**config.mk**
```make
export PLATFORM = asap7
export DESIGN_NAME = bias_buffer_bank
export DESIGN_NICKNAME = d
export VERILOG_FILES = /design/src/rtl/bias_buffer_bank.sv
export SDC_FILE = /design/constraint.sdc
export NUM_CORES = 1
export LEC_CHECK = 0
export BUFFER_PORTS_ARGS = -buffer_cell BUFx4_ASAP7_75t_R
export CAP_MARGIN = 20
export CORE_UTILIZATION = 30
export CORNER = TC
export CTS_CLUSTER_SIZE = 30
export DETAILED_ROUTE_END_ITERATION = 12
export HOLD_SLACK_MARGIN = 8.0
export SETUP_SLACK_MARGIN = 20.0
export SLEW_MARGIN = 20
export SYNTH_ARGS = -nofsm -noshare
export SYNTH_HDL_FRONTEND = slang
export SYNTH_SLANG_ARGS = --single-unit
```
**constraint.sdc**
```tcl
# times in ps, capacitances in fF
create_clock -name i_sclk -period 310 [get_ports i_sclk]
set_input_delay 15.5 -clock i_sclk [delete_from_list [all_inputs] [get_ports i_sclk]]
set_output_delay 15.5 -clock i_sclk [all_outputs]
set_load 2 [all_outputs]
```
**src/rtl/bias_buffer_bank.sv**
```systemverilog
// Serial bias capture into a shadow bank, committed on request to a flat parallel active bias bus.
// Define BIAS_BUF_DBUF_EN for double buffering; otherwise words land directly in the active bank.
module bias_buffer_bank #(
  parameter int WD     = 8,
  parameter int NB     = 16,
  parameter int IN_DLY = 2
) (
  input  logic               i_sclk,
  input  logic               i_rstn,
  input  logic [WD-1:0]      i_bias_data,
  input  logic               i_bias_en,
  input  logic               i_load_start,
  input  logic               i_swap,
  output logic [NB*WD-1:0]   o_bias,
  output logic               o_valid,
  output logic               o_load_done,
  output logic               o_overflow
);

  localparam int PW = $clog2(NB + 1);
  localparam int IW = (NB > 1) ? $clog2(NB) : 1;

  typedef enum logic [1:0] {IDLE, LOAD, FULL} state_t;

  state_t        state;
  logic [PW-1:0] wr_ptr;
  logic [WD-1:0] d_data;
  logic          d_en;
  logic          d_start;

  generate
    if (IN_DLY == 0) begin : g_nodly
      assign d_data  = i_bias_data;
      assign d_en    = i_bias_en;
      assign d_start = i_load_start;
    end else begin : g_dly
      logic [WD-1:0] data_p  [IN_DLY];
      logic          vld_p   [IN_DLY];
      logic          start_p [IN_DLY];

      always_ff @(posedge i_sclk) begin
        if (!i_rstn) begin
          for (int i = 0; i < IN_DLY; i++) begin
            data_p[i]  <= '0;
            vld_p[i]   <= 1'b0;
            start_p[i] <= 1'b0;
          end
        end else begin
          data_p[0]  <= i_bias_data;
          vld_p[0]   <= i_bias_en;
          start_p[0] <= i_load_start;
          for (int i = 1; i < IN_DLY; i++) begin
            data_p[i]  <= data_p[i-1];
            vld_p[i]   <= vld_p[i-1];
            start_p[i] <= start_p[i-1];
          end
        end
      end

      assign d_data  = data_p[IN_DLY-1];
      assign d_en    = vld_p[IN_DLY-1];
      assign d_start = start_p[IN_DLY-1];
    end
  endgenerate

  // A start opens the frame in the same cycle, so a coincident word goes to slot 0.
  logic [IW-1:0] wr_idx;
  logic          do_wr;
  logic          last_wr;
  logic          dropped;

  always_comb begin
    wr_idx  = d_start ? '0 : wr_ptr[IW-1:0];
    do_wr   = d_en && (d_start || (state == LOAD));
    last_wr = d_start ? (NB == 1) : (wr_ptr == PW'(NB - 1));
    dropped = d_en && !d_start && (state != LOAD);
  end

`ifdef BIAS_BUF_DBUF_EN
  logic [NB*WD-1:0] shadow;
`else
  logic unused_swap;
  assign unused_swap = i_swap;
`endif

  always_ff @(posedge i_sclk) begin
    if (!i_rstn) begin
      state       <= IDLE;
      wr_ptr      <= '0;
      o_bias      <= '0;
      o_valid     <= 1'b0;
      o_load_done <= 1'b0;
      o_overflow  <= 1'b0;
`ifdef BIAS_BUF_DBUF_EN
      shadow      <= '0;
`endif
    end else begin
      if (d_start) begin
        state       <= LOAD;
        wr_ptr      <= '0;
        o_load_done <= 1'b0;
        o_overflow  <= 1'b0;
      end else if (dropped) begin
        o_overflow  <= 1'b1;
      end

`ifdef BIAS_BUF_DBUF_EN
      // Swap reads the bank as it stood before this edge's write.
      if ((state == FULL) && i_swap) begin
        o_bias      <= shadow;
        o_valid     <= 1'b1;
        o_load_done <= 1'b0;
        if (!d_start)
          state <= IDLE;
      end
      if (do_wr)
        shadow[int'(wr_idx)*WD +: WD] <= d_data;
`else
      if (d_start)
        o_valid <= 1'b0;
      if (do_wr)
        o_bias[int'(wr_idx)*WD +: WD] <= d_data;
`endif

      if (do_wr) begin
        wr_ptr <= (d_start ? '0 : wr_ptr) + PW'(1);
        if (last_wr) begin
          state       <= FULL;
          o_load_done <= 1'b1;
`ifndef BIAS_BUF_DBUF_EN
          o_valid     <= 1'b1;
`endif
        end
      end
    end
  end

endmodule

```
==> impl_metrics.py, run 1 <==
metrics = {
    "cts": {
        "path_clk_slew_ps": 16,
        "cts_tree": "built",
        "cts_sinks": 158,
        "htreeDepth": 4,
        "clk_root_buffer_cell": "BUFx4",
        "clockBufferDepth": 2,
        "cts_made_buffers": 17,
        "clk_latency_ps": 86,
    },
    "synthesis": {
        "synthCells": 859,
        "synth_warnings": 1,
        "syn_area_um2": 107,
        "synth.net_count": 872,
        "yosys.cell_count.top_type": "DFFHQNx1",
        "synth-async-reset-ratio_pct": 0,
        "synth_seq_area_share_pct": 43.1,
        "synth_top_area_cell": "DFFHQNx1",
        "synth_top_flop_cell": "DFFHQNx1",
        "synth_top_area_share_pct": 43.1,
        "avgSynthCellArea_um2": 0.125,
        "synth.area.top_cells": "DFFHQNx1 (43%), AND2x2 (8.8%), AO21x1 (7.0%), INVx1 (6.1%), OA211x2 (6.0%)",
        "yosys_register_bits": 158,
        "synth.distinct_cells": 27,
        "yosys-top-cells-count": "DFFHQNx1 (158), INVx1 (149), AND2x2 (108)",
    },
    "min_path": {
        "hp-class": "in2reg",
    },
    "floorplan": {
        "die_x_um": 20.9,
        "rows": 69,
        "ios": 144,
        "core_region_area_um2": 351,
        "die_height_um": 20.9,
        "start_util_pct": 30.5,
        "die_area_um2": 436,
    },
    "sta": {
        "rsz0062_at_grt": "yes",
        "skew_ps": 6.47,
        "max_clock_freq_mhz": 3480,
        "drv_slew": 0,
        "relSlewSlack_pct": 68.0,
        "finalCriticalPeriod_ps": 287,
        "setup_violations": 0,
        "setup_tns_ps": 0,
        "fin_crit_sh_pct": 92.7,
        "worstMarginPinSlew_ps": 103,
        "finalHoldViolations": 0,
    },
    "final_layout": {
        "antenna_cells": 0,
        "fill_cells": 1665,
        "regArea_um2": 46.1,
        "fin_cells": 1184,
        "final_nets": 1046,
        "syn_to_final_growth_pct": 25.1,
        "multi_input_area_um2": 48.6,
        "stdcell_area_um2": 134,
        "drive_gt1_share_pct": 45.1,
        "final_util_pct": 38.1,
    },
    "routing": {
        "vias": 8448,
        "wl_per_cell_um": 2.38,
        "routed_wl_um": 2820,
        "ant_nets": 0,
        "firstDrtPassIters": 4,
        "drtIter0Drc": 255,
        "drc": 0,
        "vias_per_cell": 7.14,
    },
    "grt": {
        "grt_max_degree": 39,
        "gr-max-usage-layer": "M2",
        "grt_use_m4_pct": 3.14,
        "m2_usage_pct": 18.0,
        "grt_pass1_vias": 7453,
        "overflow": 0,
        "grt_pass1_wl_um": 4160,
        "track_usage_pct": 7.76,
        "use_m3_pct": 15.0,
    },
    "outcome": {
        "status": "completed",
    },
    "place": {
        "dpl_cell_area_um2": 124,
        "dp_hpwl_um": 2030,
        "place.port_buffers": 142,
        "dpl.cell_count": 1106,
        "place.gp.congestion": 0.566,
    },
    "setup_path": {
        "start_kind": "register",
        "cp_data_required_time_ps": 387,
        "cp_max_fo": 25,
        "critPathKind": "reg2reg",
        "endpoint_kind": "register",
        "worstPathArrival_ps": 365,
    },
    "pwr": {
        "ir_drop_v": 0.00419,
        "p_leak_nw": 152,
        "cellPowerDensity_nw_per_um2": 10100,
    },
    "run": {
        "drv_cap": 0,
    },
}
[cell families after synthesis]
logic type / Yosys count / share of synthesized area [%]
DFF: 158 / 43.1
and+or+nand+nor: 281 / 25.4
AOI/OAI and AO/OA: 196 / 20.1
buffers and inverters: 224 / 11.5
[metal layers]
layer,vias to the layer above,wire [um]
M1,3298,-
M4,91,293
M2,4534,1130
M7,-,0
M3,525,1330
M5,0,67
M6,0,0
[area by class of cell]
cell class	instances	area share, %
Clock buffer	27	4.62
Multi-Input combinational cell	477	36.3
Tap cell	138	3.01
Timing Repair Buffer	230	16.3
Clock inverter	5	0.392
Inverter	149	4.89
Sequential cell	158	34.5
[report_power, final]
part / switching, mW / internal [mW] / total (mW)
sequential: 0.00275 / 0.609 / 0.612
clock: 0.250 / 0.430 / 0.680
combinational: 0.0344 / 0.0232 / 0.0577
total: 0.287 / 1.06 / 1.35
[registers in the layout (all words and copies together), names as in the netlist]
| signal | count |
|---|---|
| g_dly.data_p | 16 |
| g_dly.start_p | 2 |
| g_dly.vld_p | 2 |
| o_bias | 128 |
| o_load_done | 1 |
| o_overflow | 1 |
| o_valid | 1 |
| state | 2 |
| wr_ptr | 5 |
[final timing paths]
path | slack (ps) | startpoint | cells after the start | endpoint
setup / recovery | 23 | wr_ptr[0]$_SDFF_PN0_ | 5 | o_bias[84]$_SDFFE_PN0P_
hold / removal | 20 | i_rstn | 4 | wr_ptr[2]$_SDFF_PN0_
setup reg to reg | 23 | wr_ptr[0]$_SDFF_PN0_ | 5 | o_bias[84]$_SDFFE_PN0P_
hold reg to reg | 46 | g_dly.start_p[0][0]$_SDFF_PN0_ | 1 | g_dly.start_p[0][1]$_SDFF_PN0_
[critical path, stage by stage (launching register included)]
cell and delay, ps:
DFFHQNx2 82, AND3x1 38, OR3x1 40, BUFx6f 28
OR4x1 42, OA211x2 35
[what timing repair did]
item | in CTS | in global routing
pin swaps | 0 | 1
setup buffers | 2 | 2
endpoints found under the hold margin | 26 | 0
gates resized for setup | 4 | 2
endpoints found under the setup margin | 55 | 49
hold buffers | 42 | 0
[placed cells by master, fill, tap and decap left out, types with 11 or more instances in the layout]
cell type  count
NOR2x1        18
OA21x2        28
INVx1        147
OR4x1         26
BUFx10        17
BUFx3         42
AO21x1        86
AND5x1        42
BUFx2         43
OR3x1         15
DFFHQNx1     155
AND2x2       108
AND4x1        31
OA211x2       55
BUFx4        143
AND3x1        25
OA31x2        11
[through the flow]
step                      hold slack [ps]  total power, mW  setup slack (ps)
final                                19.9             1.35              22.5
after global placement               46.1            0.681              15.0
after detailed placement             46.1            0.681              11.0
after floorplan                      21.5            0.669              36.0
after CTS                            16.4             1.36              21.6
after global routing                 16.0             1.37              18.4
Note: power is estimated with default switching activity, not from simulation.
==> inputs of run 2 (changes only) <==
CORE_ASPECT_RATIO = 0.9   (was not set)
==> impl_metrics.py, run 2 (same netlist as run 1, synthesis figures left out) <==
metrics = {
    "setup_path": {
        "critPathKind": "reg2reg",
        "r2r-end": "o_bias[117]$_SDFFE_PN0P_",
        "timing.rr.start": "wr_ptr[1]$_SDFF_PN0_",
        "r2r_slack_ps": 23,
        "cp_max_fo": 10,
        "worstPathArrival_ps": 358,
        "start_kind": "register",
        "endpoint_kind": "register",
        "reg2regPathDepth": 5,
        "cp_data_required_time_ps": 381,
    },
    "final_layout": {
        "largestRegisters": "o_bias: 128 flops, g_dly.data_p: 16 flops, wr_ptr: 5 flops",
        "syn_to_final_growth_pct": 24.4,
        "fill_cells": 1702,
        "regArea_um2": 46.1,
        "final_nets": 1045,
        "largest_reg_flops": 128,
        "antenna_cells": 0,
        "final_cell_mix": "DFFHQNx1 (153), INVx1 (148), BUFx4 (143), AND2x2 (108), AO21x1 (86)",
        "final_common_cell": "DFFHQNx1",
        "stdcell_area_um2": 133,
        "drive_gt1_share_pct": 45.6,
        "multi_input_area_um2": 48.8,
        "largest-register": "o_bias",
    },
    "sta": {
        "drv_slew": 0,
        "rsz0062_at_grt": "yes",
        "finalHoldViolations": 0,
        "worstMarginPinSlew_ps": 88.4,
        "finalCriticalPeriod_ps": 287,
        "setup_tns_ps": 0,
        "finalHoldWorstSlack_ps": 22.8,
        "fin_crit_sh_pct": 92.7,
        "skew_ps": 5.47,
        "max_clock_freq_mhz": 3480,
        "setup_violations": 0,
        "relSlewSlack_pct": 72.4,
    },
    "min_path": {
        "hp-class": "in2reg",
        "worstHoldEndpoint": "g_dly.data_p[0][7]$_SDFF_PN0_",
        "worstHoldPathCells": 6,
        "hp-start": "i_bias_data[7]",
    },
    "cts": {
        "cts_made_buffers": 17,
        "clk_root_buffer_cell": "BUFx4",
        "htreeDepth": 4,
        "clockBufferDepth": 2,
        "cts_tree": "built",
        "clk_latency_ps": 86,
        "path_clk_slew_ps": 17,
        "cts_sinks": 158,
    },
    "routing": {
        "routed_wl_um": 2880,
        "vias": 8541,
        "wl_per_cell_um": 2.45,
        "firstDrtPassIters": 7,
        "drtIter0Drc": 261,
        "drc": 0,
        "vias_per_cell": 7.26,
        "ant_nets": 0,
    },
    "floorplan": {
        "start_util_pct": 30.2,
        "die_x_um": 21.9,
        "ios": 144,
        "rows": 66,
        "core_region_area_um2": 354,
        "die_height_um": 19.9,
        "die_area_um2": 436,
    },
    "place": {
        "place.gp.congestion": 0.568,
        "place.port_buffers": 142,
        "dpl_cell_area_um2": 124,
        "dp_hpwl_um": 2050,
    },
    "grt": {
        "track_usage_pct": 7.94,
        "grt_max_degree": 56,
        "grt_pass1_vias": 7435,
        "overflow": 0,
        "grt_pass1_wl_um": 4260,
    },
    "pwr": {
        "p_leak_nw": 151,
        "cellPowerDensity_nw_per_um2": 9630,
        "ir_drop_v": 0.00352,
    },
    "run": {
        "drv_cap": 0,
    },
    "outcome": {
        "status": "completed",
    },
}
==> run 2: worst max-delay path by stage <==
| stage | depth (start not counted) | endpoint | from |
|---|---|---|---|
| after CTS | 6 | o_bias[28]$_SDFFE_PN0P_ | wr_ptr[1]$_SDFF_PN0_ |
| after global placement | 4 | o_bias[117]$_SDFFE_PN0P_ | wr_ptr[1]$_SDFF_PN0_ |
| after detailed placement | 4 | o_bias[117]$_SDFFE_PN0P_ | wr_ptr[1]$_SDFF_PN0_ |
| after global routing | 5 | o_bias[117]$_SDFFE_PN0P_ | wr_ptr[1]$_SDFF_PN0_ |
| after floorplan | 6 | o_bias[117]$_SDFFE_PN0P_ | wr_ptr[1]$_SDFF_PN0_ |
| final | 5 | o_bias[117]$_SDFFE_PN0P_ | wr_ptr[1]$_SDFF_PN0_ |
==> run 2: per-layer routing <==
layer,routed length (um),global-route usage (%),vias to the layer above
M2,1210,19.5,4547
M3,1280,14.5,601
M1,-,-,3295
M6,0,0,0
M4,315,2.93,96
M7,0,0,-
M5,80,1.99,2
==> run 2: area by class of cell <==
| cell class | instances | share of cell area (%) |
|---|---|---|
| repair buffers | 229 | 16.5 |
| inverters | 149 | 4.91 |
| clock inverters | 8 | 0.581 |
| flip-flops and latches | 158 | 34.7 |
| multi-input cells | 477 | 36.6 |
| well taps | 132 | 2.89 |
| clock buffers | 23 | 3.81 |
==> run 2: what timing repair did <==
action	in CTS	in global routing
hold buffers	43	0
setup endpoints to repair	39	47
setup buffers	0	3
resized for setup	5	8
endpoints found under the hold margin	22	0
==> run 2: critical path: stages, from the launching register on <==
cell	delay, ps
DFFHQNx2	79
BUFx6f	32
NAND3x1	19
AND3x1	41
AND4x1	61
OA211x2	38
==> run 2: stage by stage <==
step	util [%]	power [mW]	std cells	setup WS, ps
2_1_floorplan	-	0.669	859	36.0
3_3_place_gp	34.9	0.681	1099	14.8
3_5_place_dp	34.9	0.681	1099	13.7
4_1_cts	37.5	1.29	1173	21.8
5_1_grt	37.6	1.31	1176	15.9
6_report	37.6	1.28	1176	22.7
==> run 2: power by group <==
part | switching, mW | leakage (nW) | internal [mW]
logic | 0.0346 | 107 | 0.0237
clock network | 0.254 | 8.64 | 0.359
registers | 0.00290 | 35.0 | 0.608
total | 0.291 | 151 | 0.991
